Note: the PDK is modified. The flow below ran on ASAP7 with modified .lib files, in which the cells' delays, pin capacitances and power were randomly rescaled. The results are therefore not those of the original ASAP7. The other PDK files (.lef, .gds, wire RC) are unchanged.

===== src/rtl/gray_pkg.sv =====
// Shared Gray-code helpers and defaults for the counter, the downstream encoder stage and benches.
// The functions work on zero-extended values, so any width up to MAX_WIDTH uses them unchanged.
package gray_pkg;

    localparam int DEFAULT_WIDTH = 4;
    localparam int MAX_WIDTH     = 16;

    function automatic logic [MAX_WIDTH-1:0] bin2gray(input logic [MAX_WIDTH-1:0] x);
        return x ^ (x >> 1);
    endfunction

    // Prefix XOR from the MSB down; zero upper bits leave narrower codes unaffected.
    function automatic logic [MAX_WIDTH-1:0] gray2bin(input logic [MAX_WIDTH-1:0] g);
        logic [MAX_WIDTH-1:0] b;
        b[MAX_WIDTH-1] = g[MAX_WIDTH-1];
        for (int i = MAX_WIDTH - 2; i >= 0; i--) begin
            b[i] = b[i+1] ^ g[i];
        end
        return b;
    endfunction

endpackage


===== src/rtl/gray_decoder.sv =====
// Combinational Gray-to-binary converter used on the counter's load path.
// Each binary bit is the XOR of all Gray bits at or above it, so there is no ripple chain.
module gray_decoder
    import gray_pkg::*;
#(
    parameter int WIDTH = DEFAULT_WIDTH
) (
    input  logic [WIDTH-1:0] gray,
    output logic [WIDTH-1:0] bin
);

    generate
        for (genvar gi = 0; gi < WIDTH; gi++) begin : g_prefix_xor
            assign bin[gi] = ^gray[WIDTH-1:gi];
        end
    endgenerate

endmodule


===== src/rtl/gray_step_counter.sv =====
// Registered up/down binary counter with a registered Gray copy, wrap or saturate at the
// boundaries, terminal-count pulse and a Gray-coded reload path.
module gray_step_counter
    import gray_pkg::*;
#(
    parameter int WIDTH = DEFAULT_WIDTH,
    parameter bit WRAP  = 1'b1
) (
    input  logic             clk,
    input  logic             rst,
    input  logic             en,
    input  logic             up,
    input  logic             load,
    input  logic [WIDTH-1:0] load_gray,
    output logic [WIDTH-1:0] bin_count,
    output logic [WIDTH-1:0] gray_count,
    output logic             tc,
    output logic             sat
);

    localparam logic [WIDTH-1:0] MAX_VAL = '1;

    logic [WIDTH-1:0] bin_reg, bin_next;
    logic [WIDTH-1:0] gray_reg, gray_next;
    logic [WIDTH-1:0] load_bin;
    logic             tc_reg, tc_next;
    logic             sat_reg, sat_next;
    logic             at_boundary;

    gray_decoder #(.WIDTH(WIDTH)) u_load_decoder (
        .gray (load_gray),
        .bin  (load_bin)
    );

    always_comb begin
        at_boundary = up ? (bin_reg == MAX_VAL) : (bin_reg == '0);
        bin_next    = bin_reg;
        tc_next     = 1'b0;
        sat_next    = sat_reg;

        if (load) begin
            bin_next = load_bin;
            sat_next = 1'b0;
        end else if (en) begin
            if (at_boundary) begin
                tc_next = 1'b1;
                if (WRAP) begin
                    bin_next = up ? '0 : MAX_VAL;
                    sat_next = 1'b0;
                end else begin
                    sat_next = 1'b1;
                end
            end else begin
                bin_next = up ? bin_reg + 1'b1 : bin_reg - 1'b1;
                sat_next = 1'b0;
            end
        end

        // Gray output always tracks the next binary value, including on load.
        gray_next = WIDTH'(bin2gray(MAX_WIDTH'(bin_next)));
    end

    always_ff @(posedge clk) begin
        if (rst) begin
            bin_reg  <= '0;
            gray_reg <= '0;
            tc_reg   <= 1'b0;
            sat_reg  <= 1'b0;
        end else begin
            bin_reg  <= bin_next;
            gray_reg <= gray_next;
            tc_reg   <= tc_next;
            sat_reg  <= sat_next;
        end
    end

    assign bin_count  = bin_reg;
    assign gray_count = gray_reg;
    assign tc         = tc_reg;
    assign sat        = sat_reg;

endmodule


===== config.mk =====
export PLATFORM = asap7
export DESIGN_NAME = gray_step_counter
export DESIGN_NICKNAME = d
export VERILOG_FILES = /design/src/rtl/gray_pkg.sv /design/src/rtl/gray_decoder.sv /design/src/rtl/gray_step_counter.sv
export SDC_FILE = /design/constraint.sdc
export NUM_CORES = 1
export LEC_CHECK = 0
export ABC_AREA = 1
export BUFFER_PORTS_ARGS = -buffer_cell BUFx4_ASAP7_75t_R
export CAP_MARGIN = 20
export CORE_AREA = 1.2 1.2 5.3 5.5
export CORNER = TC
export DETAILED_ROUTE_END_ITERATION = 12
export DIE_AREA = 0 0 6.5 6.7
export PLACE_DENSITY_LB_ADDON = 0.15
export SLEW_MARGIN = 15
export SYNTH_ARGS = -nofsm -noshare
export SYNTH_HDL_FRONTEND = slang
export SYNTH_SLANG_ARGS = --single-unit
export TC_NLDM_LIB_FILES = /design/modified/asap7sc7p5t_AO_RVT_TT_nldm_211120.lib /design/modified/asap7sc7p5t_INVBUF_RVT_TT_nldm_220122.lib /design/modified/asap7sc7p5t_OA_RVT_TT_nldm_211120.lib /design/modified/asap7sc7p5t_SIMPLE_RVT_TT_nldm_211120.lib /design/modified/asap7sc7p5t_SEQ_RVT_TT_nldm_220123.lib

===== constraint.sdc =====
# times in ps, capacitances in fF
create_clock -name clk -period 550 [get_ports clk]
set_clock_uncertainty 10 [all_clocks]
set_input_delay 110 -clock clk [delete_from_list [all_inputs] [get_ports clk]]
set_output_delay 110 -clock clk [all_outputs]
set_load 1 [all_outputs]

===== asap7_excerpts/config.mk =====
# Some lines of asap7/config.mk
# The design's config.mk overrides what is set with ?=.
export DONT_USE_CELLS          = *x1p*_ASAP7* *xp*_ASAP7*
export DONT_USE_CELLS          += SDF* ICG*
export PLACE_DENSITY ?= 0.60
export MIN_ROUTING_LAYER       ?= M2
export MIN_CLK_ROUTING_LAYER   ?= M4
export MAX_ROUTING_LAYER       ?= M7

===== asap7_excerpts/tech.lef =====
# Some lines of asap7/lef/asap7_tech_1x_201209.lef
LAYER M1
  TYPE ROUTING ;
  DIRECTION VERTICAL ;
  PITCH 0.036 ;
  WIDTH 0.018 ;
END M1
LAYER M2
  TYPE ROUTING ;
  DIRECTION HORIZONTAL ;
  WIDTH 0.018 ;
  PITCH 0.045 0.036 ;
END M2
LAYER M3
  TYPE ROUTING ;
  DIRECTION VERTICAL ;
  PITCH 0.036 ;
  WIDTH 0.018 ;
END M3
LAYER M4
  TYPE ROUTING ;
  DIRECTION HORIZONTAL ;
  PITCH 0.048 ;
  WIDTH 0.024 ;
END M4
LAYER M5
  TYPE ROUTING ;
  DIRECTION VERTICAL ;
  PITCH 0.048 ;
  WIDTH 0.024 ;
END M5
LAYER M6
  TYPE ROUTING ;
  DIRECTION HORIZONTAL ;
  PITCH 0.064 ;
  WIDTH 0.032 ;
END M6
LAYER M7
  TYPE ROUTING ;
  DIRECTION VERTICAL ;
  PITCH 0.064 ;
  WIDTH 0.032 ;
  TYPE ROUTING ;
  DIRECTION VERTICAL ;
END M7
# Some lines of asap7/lef/asap7sc7p5t_28_R_1x_220121a.lef
SITE asap7sc7p5t
  CLASS CORE ;
  SIZE 0.054 BY 0.270 ;
END asap7sc7p5t

===== asap7_excerpts/setRC.tcl =====
# Some lines of asap7/setRC.tcl
# kohm/um and fF/um, for estimates until the routed wires are extracted.
set_layer_rc -layer M2 -resistance 4.62311E-02 -capacitance 1.84542E-01
set_layer_rc -layer M3 -resistance 3.63251E-02 -capacitance 1.53955E-01
set_layer_rc -layer M4 -resistance 2.03083E-02 -capacitance 1.89434E-01
set_layer_rc -layer M5 -resistance 1.93005E-02 -capacitance 1.71593E-01
set_layer_rc -layer M6 -resistance 1.18619E-02 -capacitance 1.76146E-01
set_layer_rc -layer M7 -resistance 1.25311E-02 -capacitance 1.47030E-01
set_wire_rc -signal -resistance 3.23151E-02 -capacitance 1.73323E-01
set_wire_rc -clock -resistance 5.13971E-02 -capacitance 1.44549E-01

===== asap7_excerpts/modified/cells.lib =====
/* modified .lib (not the original values) */
/* Excerpt of the modified library that the flow read. It holds, for a selection of cell families,
   the type with the most total area after synthesis of the first run. Some cells of the worst setup
   path after layout of the first run are included. Some of that path's arcs have their delay table,
   with only the index points near the path's slews and loads. Where several tables fit an arc's
   edges, the slowest sets its delay; tables that set no delay on this path are left out. The other
   tables are samples, cut to their first index points. All files have the units and conditions of
   the first. Other cells, attributes and tables are omitted. */
/* /design/modified/asap7sc7p5t_AO_RVT_TT_nldm_211120.lib (modified) */
library (asap7sc7p5t_AO_RVT_TT_nldm_211120) {
  delay_model : table_lookup;
  capacitive_load_unit (1,ff);
  leakage_power_unit : "1pW";
  time_unit : "1ps";
  voltage_unit : "1V";
  nom_voltage : 0.7;
  lu_table_template (delay_template_7x7_x1) {
    variable_1 : input_net_transition;
    variable_2 : total_output_net_capacitance;
  }
  cell (AO21x1_ASAP7_75t_R) {
    area : 0.08748;
    leakage_power () {
      value : 64.3065;
    }
    pin (Y) {
      direction : output;
      function : "(A1 * A2) + (B)";
      max_capacitance : 46.08;
      timing () {
        related_pin : "B";
        timing_sense : positive_unate;
        timing_type : combinational;
        when : "(!A1 * A2)";
        cell_fall (delay_template_7x7_x1) {
          index_1 ("10, 20, 40");
          index_2 ("0.72, 1.44, 2.88");
          values ( \
            "19.1908, 21.8456, 26.4249", \
            "21.4171, 24.0543, 28.6411", \
            "25.1793, 27.9053, 32.5667" \
          );
        }
      }
    }
    pin (A1) {
      direction : input;
      capacitance : 0.617188;
      rise_capacitance : 0.617188;
      fall_capacitance : 0.607702;
    }
    pin (A2) {
      direction : input;
      capacitance : 0.632722;
      rise_capacitance : 0.632722;
      fall_capacitance : 0.632267;
    }
    pin (B) {
      direction : input;
      capacitance : 0.633518;
      rise_capacitance : 0.626606;
      fall_capacitance : 0.633518;
    }
  }
}
/* /design/modified/asap7sc7p5t_INVBUF_RVT_TT_nldm_220122.lib (modified) */
library (asap7sc7p5t_INVBUF_RVT_TT_nldm_211120) {
  lu_table_template (delay_template_7x7_x1) {
    variable_1 : input_net_transition;
    variable_2 : total_output_net_capacitance;
  }
  power_lut_template (power_template_7x7_x1) {
    variable_1 : input_transition_time;
    variable_2 : total_output_net_capacitance;
  }
  cell (BUFx2_ASAP7_75t_R) {
    area : 0.0729;
    leakage_power () {
      value : 53.2061;
    }
    pin (Y) {
      direction : output;
      function : "A";
      max_capacitance : 92.16;
    }
    pin (A) {
      direction : input;
      capacitance : 0.571679;
      rise_capacitance : 0.571679;
      fall_capacitance : 0.571626;
    }
  }
  cell (BUFx4_ASAP7_75t_R) {
    area : 0.10206;
    pin (Y) {
      direction : output;
      function : "A";
      max_capacitance : 184.32;
      timing () {
        related_pin : "A";
        timing_sense : positive_unate;
        timing_type : combinational;
        cell_fall (delay_template_7x7_x1) {
          index_1 ("5, 10, 20");
          index_2 ("5.76, 11.52");
          values ( \
            "20.3189, 24.357", \
            "21.4331, 25.4719", \
            "23.8749, 27.9156" \
          );
        }
      }
    }
    pin (A) {
      direction : input;
      capacitance : 0.576464;
      rise_capacitance : 0.576464;
      fall_capacitance : 0.576296;
    }
  }
  cell (INVx1_ASAP7_75t_R) {
    area : 0.04374;
    leakage_power () {
      value : 20.9751;
    }
    pin (Y) {
      direction : output;
      function : "!A";
      max_capacitance : 46.08;
      timing () {
        related_pin : "A";
        timing_sense : negative_unate;
        timing_type : combinational;
        cell_rise (delay_template_7x7_x1) {
          index_1 ("5, 10");
          index_2 ("0.72, 1.44, 2.88");
          values ( \
            "4.90408, 6.98729, 11.0586", \
            "6.17655, 8.24729, 12.2922" \
          );
        }
      }
      internal_power () {
        related_pin : "A";
        rise_power (power_template_7x7_x1) {
          index_1 ("5, 10, 20");
          index_2 ("0.72, 1.44, 2.88");
          values ( \
            "0.131302, 0.134738, 0.137058", \
            "0.125536, 0.128777, 0.12977", \
            "0.123514, 0.125563, 0.129636" \
          );
        }
      }
    }
    pin (A) {
      direction : input;
      capacitance : 0.632327;
      rise_capacitance : 0.632327;
      fall_capacitance : 0.63204;
    }
  }
}
/* /design/modified/asap7sc7p5t_OA_RVT_TT_nldm_211120.lib (modified) */
library (asap7sc7p5t_OA_RVT_TT_nldm_211120) {
  lu_table_template (delay_template_7x7_x1) {
    variable_1 : input_net_transition;
    variable_2 : total_output_net_capacitance;
  }
  cell (OA21x2_ASAP7_75t_R) {
    area : 0.10206;
    pin (Y) {
      direction : output;
      function : "(A1 * B) + (A2 * B)";
      max_capacitance : 92.16;
      timing () {
        related_pin : "A2";
        timing_sense : positive_unate;
        timing_type : combinational;
        cell_fall (delay_template_7x7_x1) {
          index_1 ("5, 10");
          index_2 ("1.44, 2.88");
          values ( \
            "18.0497, 20.6742", \
            "19.0857, 21.7187" \
          );
        }
      }
    }
    pin (A1) {
      direction : input;
      capacitance : 0.454841;
      rise_capacitance : 0.448659;
      fall_capacitance : 0.454841;
    }
    pin (A2) {
      direction : input;
      capacitance : 0.479611;
      rise_capacitance : 0.478818;
      fall_capacitance : 0.479611;
    }
    pin (B) {
      direction : input;
      capacitance : 0.469576;
      rise_capacitance : 0.469576;
      fall_capacitance : 0.463391;
    }
  }
  cell (OAI21x1_ASAP7_75t_R) {
    area : 0.11664;
    leakage_power () {
      value : 77.0468;
    }
    pin (Y) {
      direction : output;
      function : "(!A1 * !A2) + (!B)";
      max_capacitance : 46.08;
    }
    pin (A1) {
      direction : input;
      capacitance : 0.912168;
      rise_capacitance : 0.912168;
      fall_capacitance : 0.899581;
    }
    pin (A2) {
      direction : input;
      capacitance : 0.781048;
      rise_capacitance : 0.781048;
      fall_capacitance : 0.780986;
    }
    pin (B) {
      direction : input;
      capacitance : 1.02557;
      rise_capacitance : 1.02381;
      fall_capacitance : 1.02557;
    }
  }
}
/* /design/modified/asap7sc7p5t_SIMPLE_RVT_TT_nldm_211120.lib (modified) */
library (asap7sc7p5t_SIMPLE_RVT_TT_nldm_211120) {
  lu_table_template (delay_template_7x7_x1) {
    variable_1 : input_net_transition;
    variable_2 : total_output_net_capacitance;
  }
  power_lut_template (power_template_7x7_x1) {
    variable_1 : input_transition_time;
    variable_2 : total_output_net_capacitance;
  }
  cell (AND2x2_ASAP7_75t_R) {
    area : 0.08748;
    leakage_power () {
      value : 110.842;
    }
    pin (Y) {
      direction : output;
      function : "(A * B)";
      max_capacitance : 92.16;
      timing () {
        related_pin : "B";
        timing_sense : positive_unate;
        timing_type : combinational;
        cell_rise (delay_template_7x7_x1) {
          index_1 ("5, 10");
          index_2 ("1.44, 2.88");
          values ( \
            "14.3467, 17.0198", \
            "15.5711, 18.2391" \
          );
        }
      }
    }
    pin (A) {
      direction : input;
      capacitance : 0.526825;
      rise_capacitance : 0.526825;
      fall_capacitance : 0.512412;
    }
    pin (B) {
      direction : input;
      capacitance : 0.573691;
      rise_capacitance : 0.573367;
      fall_capacitance : 0.573691;
    }
  }
  cell (FAx1_ASAP7_75t_R) {
    area : 0.20412;
    leakage_power () {
      value : 135.801;
    }
    pin (CON) {
      direction : output;
      function : "(!A * !B) + (!A * !CI) + (!B * !CI)";
      max_capacitance : 46.08;
    }
    pin (SN) {
      direction : output;
      function : "(A * B * !CI) + (A * !B * CI) + (!A * B * CI) + (!A * !B * !CI)";
      max_capacitance : 46.08;
      timing () {
        related_pin : "A";
        timing_sense : non_unate;
        timing_type : combinational;
        cell_rise (delay_template_7x7_x1) {
          index_1 ("10, 20");
          index_2 ("0.72, 1.44");
          values ( \
            "23.3032, 31.5381", \
            "24.775, 33.0997" \
          );
        }
      }
    }
    pin (A) {
      direction : input;
      capacitance : 2.02793;
      rise_capacitance : 2.02385;
      fall_capacitance : 2.02793;
    }
    pin (B) {
      direction : input;
      capacitance : 2.21635;
      rise_capacitance : 2.2154;
      fall_capacitance : 2.21635;
    }
    pin (CI) {
      direction : input;
      capacitance : 1.65885;
      rise_capacitance : 1.65645;
      fall_capacitance : 1.65885;
    }
  }
  cell (NAND2x1_ASAP7_75t_R) {
    area : 0.08748;
    leakage_power () {
      value : 54.7413;
    }
    pin (Y) {
      direction : output;
      function : "(!A) + (!B)";
      max_capacitance : 46.08;
      timing () {
        related_pin : "A";
        timing_sense : negative_unate;
        timing_type : combinational;
        cell_rise (delay_template_7x7_x1) {
          index_1 ("5, 10, 20");
          index_2 ("0.72, 1.44, 2.88");
          values ( \
            "9.23562, 11.8738, 17.0193", \
            "10.7623, 13.4871, 18.6154", \
            "14.0181, 16.6915, 21.8834" \
          );
        }
      }
    }
    pin (A) {
      direction : input;
      capacitance : 1.109;
      rise_capacitance : 1.109;
      fall_capacitance : 1.06845;
    }
    pin (B) {
      direction : input;
      capacitance : 1.10917;
      rise_capacitance : 1.1075;
      fall_capacitance : 1.10917;
    }
  }
  cell (NOR2x1_ASAP7_75t_R) {
    area : 0.08748;
    leakage_power () {
      value : 38.5695;
    }
    pin (Y) {
      direction : output;
      function : "(!A * !B)";
      max_capacitance : 46.08;
      timing () {
        related_pin : "A";
        timing_sense : negative_unate;
        timing_type : combinational;
        cell_fall (delay_template_7x7_x1) {
          index_1 ("20, 40");
          index_2 ("0.72, 1.44, 2.88");
          values ( \
            "15.4369, 18.5623, 24.0658", \
            "20.4634, 24.8486, 31.7134" \
          );
        }
      }
    }
    pin (A) {
      direction : input;
      capacitance : 0.821115;
      rise_capacitance : 0.790269;
      fall_capacitance : 0.821115;
    }
    pin (B) {
      direction : input;
      capacitance : 0.834088;
      rise_capacitance : 0.834088;
      fall_capacitance : 0.832062;
    }
  }
  cell (OR3x1_ASAP7_75t_R) {
    area : 0.08748;
    leakage_power () {
      value : 37.5389;
    }
    pin (Y) {
      direction : output;
      function : "(A) + (B) + (C)";
      max_capacitance : 46.08;
      timing () {
        related_pin : "A";
        timing_sense : positive_unate;
        timing_type : combinational;
        cell_rise (delay_template_7x7_x1) {
          index_1 ("5, 10, 20");
          index_2 ("0.72, 1.44");
          values ( \
            "9.44634, 11.6191", \
            "10.6361, 12.8048", \
            "12.6773, 14.8513" \
          );
        }
      }
    }
    pin (A) {
      direction : input;
      capacitance : 0.68615;
      rise_capacitance : 0.68615;
      fall_capacitance : 0.683718;
    }
    pin (B) {
      direction : input;
      capacitance : 0.641552;
      rise_capacitance : 0.628422;
      fall_capacitance : 0.641552;
    }
    pin (C) {
      direction : input;
      capacitance : 0.641884;
      rise_capacitance : 0.627529;
      fall_capacitance : 0.641884;
    }
  }
  cell (TIELOx1_ASAP7_75t_R) {
    area : 0.04374;
    leakage_power () {
      value : 0.612568;
    }
    pin (L) {
      direction : output;
      function : "0";
    }
  }
  cell (XOR2x2_ASAP7_75t_R) {
    area : 0.16038;
    leakage_power () {
      value : 126.826;
    }
    pin (Y) {
      direction : output;
      function : "(A * !B) + (!A * B)";
      max_capacitance : 92.16;
      timing () {
        related_pin : "B";
        timing_sense : negative_unate;
        timing_type : combinational;
        when : "A";
        cell_rise (delay_template_7x7_x1) {
          index_1 ("10, 20");
          index_2 ("1.44, 2.88");
          values ( \
            "22.6214, 25.1232", \
            "24.908, 27.4095" \
          );
        }
      }
      internal_power () {
        related_pin : "B";
        when : "!A";
        rise_power (power_template_7x7_x1) {
          index_1 ("5, 10");
          index_2 ("1.44, 2.88, 5.76");
          values ( \
            "0.237671, 0.245104, 0.254605", \
            "0.234307, 0.24215, 0.251784" \
          );
        }
      }
    }
    pin (A) {
      direction : input;
      capacitance : 0.764295;
      rise_capacitance : 0.696492;
      fall_capacitance : 0.764295;
    }
    pin (B) {
      direction : input;
      capacitance : 0.806786;
      rise_capacitance : 0.806786;
      fall_capacitance : 0.8004;
    }
  }
}
/* /design/modified/asap7sc7p5t_SEQ_RVT_TT_nldm_220123.lib (modified) */
library (asap7sc7p5t_SEQ_RVT_TT_nldm_220123) {
  lu_table_template (delay_template_7x7) {
    variable_1 : input_net_transition;
    variable_2 : total_output_net_capacitance;
  }
  power_lut_template (passive_power_template_7x1) {
    variable_1 : input_transition_time;
  }
  cell (DFFHQNx1_ASAP7_75t_R) {
    area : 0.2916;
    leakage_power () {
      value : 114.868;
    }
    pin (QN) {
      direction : output;
      function : "IQN";
      max_capacitance : 46.08;
      timing () {
        related_pin : "CLK";
        timing_sense : non_unate;
        timing_type : rising_edge;
        cell_rise (delay_template_7x7) {
          index_1 ("5, 10");
          index_2 ("0.72, 1.44, 2.88");
          values ( \
            "27.6625, 30.5375, 35.22", \
            "28.6807, 31.5589, 36.2424" \
          );
        }
      }
    }
    pin (CLK) {
      direction : input;
      capacitance : 0.536452;
      rise_capacitance : 0.536148;
      fall_capacitance : 0.536452;
      internal_power () {
        when : "(!D * !QN)";
        fall_power (passive_power_template_7x1) {
          index_1 ("5, 10, 20");
          values ( \
            "0.923878, 0.918352, 0.908855" \
          );
        }
      }
    }
    pin (D) {
      direction : input;
      capacitance : 0.631469;
      rise_capacitance : 0.631469;
      fall_capacitance : 0.627948;
    }
    ff (IQN,IQNN) {
      clocked_on : "CLK";
      next_state : "!D";
    }
  }
}

(results with the modified .lib)
Cells and area after synthesis of the first run, for the excerpt's cell types:

Cells by type
* DFFHQNx1: number 8, area 2.333 µm²
* XOR2x2: number 4, area 0.642 µm²
* INVx1: number 14, area 0.612 µm²
* OAI21x1: number 5, area 0.583 µm²
* AND2x2: number 6, area 0.525 µm²
* AO21x1: number 6, area 0.525 µm²
* OR3x1: number 3, area 0.262 µm²
* BUFx2: number 3, area 0.219 µm²
* FAx1: number 1, area 0.204 µm²
* OA21x2: number 2, area 0.204 µm²
* NAND2x1: number 2, area 0.175 µm²
* NOR2x1: number 2, area 0.175 µm²
* TIELOx1: number 1, area 0.044 µm²
* types not in the excerpt (9): number 13, area 1.458 µm²
* all cells: number 70, area 7.961 µm²

Slew, load and delay along the final worst setup path of the first run:

Loads are pin plus wire capacitance. Wire resistance can move a delay away from a plain table lookup.

* path type: input -> register
* arrival at the input port: 110.0 ps

Arcs
* BUFx4: timing arc A to Y, transitions fall to fall, wire delay to the input 0.0 ps, input slew 0.1 ps, fanout 6, output load 6.93 fF, arc delay 19.8 ps, arrival at the output 129.8 ps
* FAx1: timing arc A to SN, transitions fall to rise, wire delay to the input 0.8 ps, input slew 14.3 ps, fanout 1, output load 0.87 fF, arc delay 25.6 ps, arrival at the output 156.2 ps
* NOR2x1: timing arc A to Y, transitions rise to fall, wire delay to the input 0.1 ps, input slew 27.0 ps, fanout 1, output load 0.80 fF, arc delay 17.6 ps, arrival at the output 173.9 ps
* AO21x1: timing arc B to Y, transitions fall to fall, wire delay to the input 0.1 ps, input slew 16.7 ps, fanout 1, output load 0.52 fF, arc delay 20.0 ps, arrival at the output 193.9 ps
* OA21x2: timing arc A2 to Y, transitions fall to fall, wire delay to the input 0.0 ps, input slew 8.0 ps, fanout 3, output load 2.73 fF, arc delay 20.9 ps, arrival at the output 214.8 ps
* XOR2x2: timing arc B to Y, transitions fall to rise, wire delay to the input 0.3 ps, input slew 12.2 ps, fanout 1, output load 0.80 fF, arc delay 22.0 ps, arrival at the output 237.1 ps
* AND2x2: timing arc B to Y, transitions rise to rise, wire delay to the input 0.1 ps, input slew 6.5 ps, fanout 1, output load 0.70 fF, arc delay 13.3 ps, arrival at the output 250.5 ps

* arrival time: 250.6 ps
* data required time: 557.2 ps
* slack: 306.6 ps

(results with the modified .lib)
==> results.json, run 1 <==
{
  "status": "completed",
  "dp.cells": 114,
  "route.detailed.drc": 0,
  "finish.utilization_pct": 64.4,
  "synth_most_common_cell": "INVx1",
  "crit_required_ps": 557,
  "critPathKind": "primary input to register",
  "pre_cts_ws_ps": 283,
  "r2r_slack_ps": 360,
  "power.internal_mw": 0.0617,
  "whs_ps": 48.8,
  "crit_fanout": 6,
  "clk_latency_ps": 25,
  "grt_setup_unrepaired": "no",
  "syn_to_final_growth_pct": 32.8,
  "n_fill_cell": 88,
  "die-area_sq_um": 43.6,
  "yosys-top-cells-count": "INVx1, DFFHQNx1, AND2x2, AO21x1, OAI21x1",
  "syn_inst": 70,
  "sw_frac_of_total_pct": 21.2,
  "cts_tree": "done",
  "multi_input_area_sq_um": 4.49,
  "post_layout_nonfiller_instances": 117,
  "ys_seq_elements": 8,
  "design_area_sq_um": 10.6,
  "drt_iter0_drc": 5,
  "top_level_ports": 19,
  "largest_register_ffs": 4,
  "cts_resized": 0,
  "fin_setup_tns_ps": 0,
  "routabilityCongestion": 0.489,
  "hp-class": "register to register",
  "avgSynthCellArea_sq_um": 0.114,
  "cts_buffers": 3,
  "grt_start_max_net_pins": 9,
  "grt_use_total_pct": 3.91,
  "die_w_microns": 6.50,
  "clkTransAtPathRegs_ps": 11,
  "p_clk_share_pct": 19.5,
  "num-nets-final": 99,
  "seqCellArea_sq_um": 2.33,
  "syn_nets": 80,
  "ys_async_sr_fraction_pct": 0,
  "start_kind": "primary input",
  "min_period_over_period_pct": 44.3,
  "end_kind": "register",
  "yosysWarnings": 1,
  "drive_gt1_share_pct": 47.1,
  "ir_worst_vdd_mv": 2.20,
  "power_density_nw_per_um2": 7410,
  "setup_viol": 0,
  "vias_per_cell": 4.75,
  "portBuffers": 17,
  "vias": 556,
  "cts_root_buf": "BUFx2",
  "wirelength_microns": 118,
  "total_power_mw": 0.0783,
  "slew_viol_final": 0,
  "wl_per_cell_microns": 1.01,
  "first_pass_iters": 2,
  "worst_pin_slew_ps": 46.4,
  "grt_pass1_vias": 587,
  "relSlewSlack_pct": 85.5,
  "holdBufCountCts": 0,
  "cts_setup_buffers": 0,
  "ant_nets": 0,
  "htreeDepth": 1,
  "fp.coreArea_sq_um": 16.4,
  "power_leakage_nw": 4.19,
  "dieHeight_microns": 6.70,
  "synth.area.top_cells": "DFFHQNx1, XOR2x2, INVx1",
  "netlist_area_sq_um": 7.96,
  "dpl.hpwl_microns": 107,
  "switching_power_mw": 0.0166,
  "ys_types": 22,
  "clock-sinks": 8,
  "num_rows": 15,
  "worst_slack_ps": 307,
  "hold_viol": 0,
  "start_util_pct": 48.5,
  "seqPwrFrac_pct": 44.5,
  "grt_pass1_wl_microns": 217,
  "power.share.combinational_pct": 36.0,
  "synth_top_cell_by_area": "DFFHQNx1",
  "crit_arrival_ps": 251,
  "antenna_cells": 0,
  "synth_top_flop_cell": "DFFHQNx1",
  "timing.fmax_mhz": 4110,
  "max-clock-path-buffers": 2,
  "placed_area_sq_um": 10.4,
  "yosysSeqAreaShare_pct": 29.3,
  "drv_cap": 0,
  "fin_crit_ps": 243,
  "synth_top_area_share_pct": 29.3,
  "overflow": 0
}
[layout by cell type (no fill, tap or decap)]
master    count
AND2x2        6
XNOR2x1       2
XOR2x2        4
OA21x2        2
INVx1        14
FAx1          1
AO21x1        6
AOI21x1       1
OR4x2         1
OR3x1         3
INVx4         1
OR2x4         1
OAI21x1       5
NAND2x1       2
OR2x2         1
XNOR2x2       2
BUFx4        17
AND3x1        1
INVx2         3
TIELOx1       1
NOR2x1        2
DFFHQNx1      8
BUFx2         3
[power by group through the flow]
| stage | clock (mW) | combinational, mW | sequential (mW) |
|---|---|---|---|
| after detailed placement | 0 | 0.0284 | 0.0355 |
| final | 0.0152 | 0.0282 | 0.0349 |
| after CTS | 0.0152 | 0.0284 | 0.0349 |
| after global placement | 0 | 0.0282 | 0.0355 |
| after floorplan | 0 | 0.0193 | 0.0352 |
| after global routing | 0.0160 | 0.0296 | 0.0350 |
[critical path: stages]
cell and delay [ps]:
BUFx4 20, FAx1 26, NOR2x1 18, AO21x1 20
OA21x2 21, XOR2x2 22, AND2x2 13
[area by class of cell]
| type | count | area share, % |
|---|---|---|
| Multi-Input combinational cell | 40 | 42.5 |
| Sequential cell | 8 | 22.1 |
| Timing Repair Buffer | 17 | 16.4 |
| Inverter | 18 | 8.28 |
| Tap cell | 30 | 8.28 |
| Clock buffer | 3 | 2.07 |
| Tie cell | 1 | 0.414 |
[path summary, 6_finish.rpt]
kind | from | end | cells past startpoint
hold / removal | bin_count[3] | tc | 3
setup / recovery | up | gray_count[0] | 7
hold reg to reg | bin_count[3] | tc | 3
setup reg to reg | bin_count[1] | gray_count[0] | 6
[layer usage]
layer	wire [microns]	vias up	track usage [%]
M7	0	-	0
M6	0	0	0
M5	9	0	2.98
M4	16	12	2.04
M3	54	30	7.62
M2	37	277	6.76
M1	-	237	-
[kinds of logic after synthesis]
family                   Yosys count  share of synthesized area, %
XOR/XNOR                           8                          16.5
flip-flops                         8                          29.3
buffers and inverters             21                          13.7
AO/OA/AOI/OAI                     14                          17.9
adder cells (fa/ha/maj)            1                          2.56
other                              1                         0.549
AND/OR/NAND/NOR                   17                          19.4
Note: power is estimated with default switching activity, not from simulation.
==> run 2: changes to the inputs <==
- clock period: 550 -> 230 ps (I/O delays scaled with it)
(results with the modified .lib)
==> run 2 against run 1 <==
  * Total power grew 140%
  * Final cell count is the same
  * Critical path type is now register to register
  * Die area unchanged
  * Wire length is the same
  * Clock power rose by 140%
  * Clock-buffer cell count is the same
  * Core utilization unchanged
  * First-iteration DRC count down 80%
  * Global-route usage hardly changed
  * Non-clock buffer count unchanged
  * Via count fell by 1.4%
  * Combinational power up 140%
==> results.json, run 2 (same netlist as run 1, synthesis figures left out) <==
{
  "ir_worst_vdd_mv": 5.06,
  "crit_fanout": 5,
  "clock-sinks": 8,
  "largest_register_ffs": 4,
  "grt_use_total_pct": 3.91,
  "crit_required_ps": 238,
  "relSlewSlack_pct": 85.3,
  "end_kind": "register",
  "htreeDepth": 1,
  "slew_viol_final": 0,
  "grt_pass1_wl_microns": 218,
  "start_kind": "register",
  "n_fill_cell": 101,
  "power_density_nw_per_um2": 17700,
  "clk_latency_ps": 24,
  "portBuffers": 17,
  "route.detailed.drc": 0,
  "routabilityCongestion": 0.489,
  "multi_input_area_sq_um": 4.49,
  "syn_to_final_growth_pct": 32.8,
  "fin_setup_tns_ps": 0,
  "clkTransAtPathRegs_ps": 10,
  "vias_per_cell": 4.68,
  "seqCellArea_sq_um": 2.33,
  "crit_buf_inv": 0,
  "die-area_sq_um": 43.6,
  "total_power_mw": 0.187,
  "status": "completed",
  "wl_per_cell_microns": 1.01,
  "overflow": 0,
  "worstPathCellList": "FAx1, NOR2x1, AO21x1, OA21x2, XOR2x2, AND2x2",
  "drt_iter0_drc": 1,
  "top_level_ports": 19,
  "cts_setup_buffers": 0,
  "grt_setup_unrepaired": "no",
  "critical-path-slowest-cell": "DFFHQNx1",
  "vias": 548,
  "final_cell_mix": "BUFx4, INVx1, DFFHQNx1",
  "num_rows": 15,
  "critPathMaxStageDelay_ps": 47,
  "fin_crit_ps": 190,
  "start_util_pct": 48.5,
  "worst_pin_slew_ps": 47.0,
  "drv_cap": 0,
  "wirelength_microns": 118,
  "cts_buffers": 3,
  "grt_start_max_net_pins": 9,
  "grt_pass1_vias": 602,
  "hp-class": "primary input to register",
  "cts_resized": 0,
  "timing.fmax_mhz": 5250,
  "layout_commonest_cell": "BUFx4",
  "num-nets-final": 99,
  "hold_viol": 0,
  "dpl.hpwl_microns": 107,
  "post_layout_nonfiller_instances": 117,
  "min_period_over_period_pct": 82.7,
  "fp.coreArea_sq_um": 16.4,
  "cts_tree": "done",
  "power_leakage_nw": 4.19,
  "die_w_microns": 6.50,
  "antenna_cells": 0,
  "dp.cells": 114,
  "cts_root_buf": "BUFx2",
  "setup_viol": 0,
  "crit_arrival_ps": 199,
  "max-clock-path-buffers": 2,
  "finish.utilization_pct": 64.4,
  "ant_nets": 0,
  "critPathKind": "register to register",
  "path_delay_family": "flip-flops",
  "dieHeight_microns": 6.70,
  "whs_ps": 28.7,
  "drive_gt1_share_pct": 47.1,
  "first_pass_iters": 2,
  "holdBufCountCts": 0
}
run 2: path summary, 6_finish.rpt:
check | start | cells after the start | slack, ps | end
setup / recovery | bin_count[1] | 6 | 40 | gray_count[0]
hold / removal | rst | 2 | 29 | bin_count[3]
setup reg to reg | bin_count[1] | 6 | 40 | gray_count[0]
hold reg to reg | bin_count[3] | 3 | 49 | tc
run 2: where the power goes:
group | switching [mW] | internal (mW) | total (mW)
registers | 0.00462 | 0.0788 | 0.0834
clock network | 0.0135 | 0.0223 | 0.0358
logic | 0.0210 | 0.0464 | 0.0674
total | 0.0391 | 0.148 | 0.187
run 2: area by class of cell:
| cell class | instances | area share [%] |
|---|---|---|
| flip-flops and latches | 8 | 22.1 |
| clock buffers | 3 | 2.07 |
| inverters | 18 | 8.28 |
| multi-input cells | 40 | 42.5 |
| well taps | 30 | 8.28 |
| repair buffers | 17 | 16.4 |
| tie cells | 1 | 0.414 |
run 2: stage by stage:
| stage | setup slack [ps] | instance area (sq um) |
|---|---|---|
| 2_1_floorplan | 49.3 | 7.96 |
| 3_3_place_gp | 25.5 | 10.4 |
| 3_5_place_dp | 26.7 | 10.4 |
| 4_1_cts | 39.9 | 10.6 |
| 5_1_grt | 32.7 | 10.6 |
| 6_report | 39.7 | 10.6 |
run 2: worst register-to-register path, stage delays in order, from the launching register on:
cell	delay [ps]
DFFHQNx1	47
FAx1	34
NOR2x1	17
AO21x1	20
OA21x2	21
XOR2x2	22
AND2x2	13
run 2: per-layer routing:
layer / wire [microns] / global-route usage, % / up-vias
M2: 41 / 7.09 / 274
M4: 13 / 1.75 / 12
M7: 0 / 0 / -
M3: 55 / 7.77 / 26
M5: 8 / 2.67 / 0
M6: 0 / 0 / 0
M1: - / - / 236
==> run 3: changes to the inputs <==
- ABC_AREA: 1 -> 0
- clock period: 230 -> 190 ps (I/O delays scaled with it)
(results with the modified .lib)
==> run 3 against run 2 <==
  * Non-clock buffer count rose by 6
  * Synthesized area fell by 3.9%
  * Worst setup slack got worse by 32 ps
  * Fmax rose by 4.6%
  * Clock power rose by 26%
  * Critical path depth did not move
  * Sequential share of layout area fell by 0.42 points
  * Total power rose by 27%
  * Sequential power rose by 18%
  * Final cell count fell by 0.85%
  * Cell area rose by 1.9%
  * Flip-flop and latch count did not move
  * Largest cell class unchanged
==> results.json, run 3 <==
{
  "status": "completed",
  "worst_slack_ps": 8.16,
  "end_kind": "register",
  "relSlewSlack_pct": 90.6,
  "finish.utilization_pct": 65.7,
  "slew_viol_final": 0,
  "synth_comb_area_leader": "simple AND/OR/NAND/NOR gates",
  "drt_iter0_drc": 8,
  "path_delay_family": "compound AO/OA/AOI/OAI gates",
  "grt_use_total_pct": 4.10,
  "syn_inst": 63,
  "hold_viol": 0,
  "grt_pass1_wl_microns": 224,
  "use_m3_pct": 8.23,
  "grt_start_max_net_pins": 9,
  "die-area_sq_um": 43.6,
  "power_leakage_nw": 4.35,
  "yosysWarnings": 1,
  "cp.depth": 6,
  "ant_nets": 0,
  "cts_buffers": 3,
  "whs_ps": 20.6,
  "cts_root_buf": "BUFx2",
  "wl_m2_microns": 43,
  "switching_power_mw": 0.0505,
  "crit_fanout": 3,
  "synth.area.top_cells": "DFFHQNx1, XNOR2x2, OA21x2",
  "first_pass_iters": 2,
  "hp-class": "primary input to register",
  "vias_per_cell": 4.81,
  "synthAdderAreaFrac_pct": 2.67,
  "pre_cts_ws_ps": -11.3,
  "cts_setup_buffers": 0,
  "htreeDepth": 1,
  "cp-endpoint": "gray_count[0]",
  "clk_latency_ps": 25,
  "worst_pin_slew_ps": 30.1,
  "ir_worst_vdd_mv": 5.78,
  "seqPwrFrac_pct": 41.5,
  "cts_resized": 0,
  "num-nets-final": 98,
  "timing.fmax_mhz": 5500,
  "synth_most_common_cell": "INVx1",
  "r2r_cells": 6,
  "syn_nets": 73,
  "final_cell_mix": "BUFx4, INVx1, DFFHQNx1",
  "route.detailed.drc": 0,
  "syn_to_final_growth_pct": 40.8,
  "synth_top_cell_by_area": "DFFHQNx1",
  "largest_register_ffs": 4,
  "yosys-top-cells-count": "INVx1, DFFHQNx1, XNOR2x2",
  "timing.rr.end": "gray_count[0]",
  "top_level_ports": 19,
  "holdBufCountCts": 0,
  "grt_pass1_vias": 563,
  "setup_viol": 0,
  "power.internal_mw": 0.187,
  "post_layout_nonfiller_instances": 116,
  "yosysSeqAreaShare_pct": 30.5,
  "num_rows": 15,
  "total_power_mw": 0.238,
  "p_clk_share_pct": 19.0,
  "routabilityCongestion": 0.462,
  "power_density_nw_per_um2": 22100,
  "worstPathCellList": "FAx1, AND2x4, AO21x1, OR2x2, AO21x1, OA211x2",
  "ys_async_sr_fraction_pct": 0,
  "clkTransAtPathRegs_ps": 12,
  "start_util_pct": 46.7,
  "sw_frac_of_total_pct": 21.2,
  "dieHeight_microns": 6.70,
  "r2r-start": "bin_count[0]",
  "fin_crit_ps": 182,
  "max-clock-path-buffers": 2,
  "drv_cap": 0,
  "synthSimpleGateAreaFrac_pct": 25.1,
  "vias": 558,
  "ys_seq_elements": 8,
  "wl_m4_microns": 19,
  "r2r_slack_ps": 8,
  "portBuffers": 17,
  "overflow": 0,
  "synth-compound-area-share_pct": 13.3,
  "fp.coreArea_sq_um": 16.4,
  "wirelength_microns": 133,
  "dp.cells": 113,
  "critPathMaxStageDelay_ps": 36,
  "drive_gt1_share_pct": 55.8,
  "busiest_layer": "M3",
  "crit_arrival_ps": 195,
  "start_kind": "register",
  "use_m4_pct": 2.91,
  "crit_required_ps": 203,
  "dr_wl_m3_microns": 63,
  "synth_xor_xnor_area_share_pct": 17.1,
  "synth_top_area_share_pct": 30.5,
  "critical-path-slowest-cell": "DFFHQNx1",
  "crit_buf_inv": 0,
  "wl_per_cell_microns": 1.15,
  "synth_top_flop_cell": "DFFHQNx1",
  "avgSynthCellArea_sq_um": 0.121,
  "antenna_cells": 0,
  "grt_setup_unrepaired": "no",
  "power.share.combinational_pct": 39.5,
  "critPathKind": "register to register",
  "worst_path_most_repeated_cell": "AO21x1",
  "crit_start": "bin_count[0]",
  "dpl.hpwl_microns": 116,
  "netlist_area_sq_um": 7.65,
  "ys_types": 27,
  "layout_commonest_cell": "BUFx4",
  "min_period_over_period_pct": 95.7,
  "m2_usage_pct": 7.09,
  "die_w_microns": 6.50,
  "cts_tree": "done",
  "clock-sinks": 8
}
-- run 3: cell count changes after synthesis, sizes merged, moves of 2 or more --
cell / previous run / this run
INV: 18 / 12
OAI21: 5 / 1
AO21: 6 / 3
NOR2: 2 / 5
XNOR2: 4 / 7
XOR2: 4 / 1
OA21: 2 / 4
-- run 3: worst min-delay path by stage --
| stage | from | endpoint | depth (start not counted) | slack [ps] |
|---|---|---|---|---|
| finish | rst | gray_count[2] | 2 | 21 |
| global route | rst | gray_count[2] | 2 | 21 |
| CTS | rst | gray_count[2] | 2 | 21 |
| detailed placement | bin_count[3] | tc | 2 | 46 |
| global placement | bin_count[3] | tc | 2 | 47 |
| floorplan | rst | gray_count[2] | 1 | 29 |
-- run 3: logic make-up after synthesis --
kind of cell | after synthesis
AOI/OAI and AO/OA | 10
adders and majority gates | 1
xor gates and xnor gates | 8
other | 1
buffers and inverters | 15
and+or+nand+nor | 20
DFF | 8
-- run 3: stage by stage --
step | TNS, ps | cell area [sq um]
final | 0 | 10.8
after global placement | -27.8 | 10.6
after global routing | 0 | 10.8
after floorplan | -3.52 | 7.65
after detailed placement | -28.2 | 10.6
after CTS | 0 | 10.8
-- run 3: cell type report --
class / count / area (sq um)
clock buffer: 3 / 0.219
fill: 102 / 5.63
inverter: 12 / 0.583
multi-input combinational: 39 / 4.46
sequential: 8 / 2.33
tap: 30 / 0.875
tie: 1 / 0.0437
timing repair buffer: 23 / 2.26
-- run 3: power groups by stage --
| stage | Sequential (mW) | Clock, mW | Combinational [mW] |
|---|---|---|---|
| floorplan | 0.101 | 0 | 0.0589 |
| global placement | 0.101 | 0 | 0.0937 |
| detailed placement | 0.101 | 0 | 0.0941 |
| CTS | 0.0987 | 0.0452 | 0.0945 |
| global route | 0.0990 | 0.0471 | 0.0976 |
| finish | 0.0987 | 0.0452 | 0.0939 |
-- run 3: metal layers --
metal | vias to the layer above | part of all wire, %
M4 | 7 | 14
M6 | 0 | 0
M5 | 0 | 5.3
M1 | 233 | -
M7 | - | 0
M2 | 280 | 32
M3 | 38 | 47
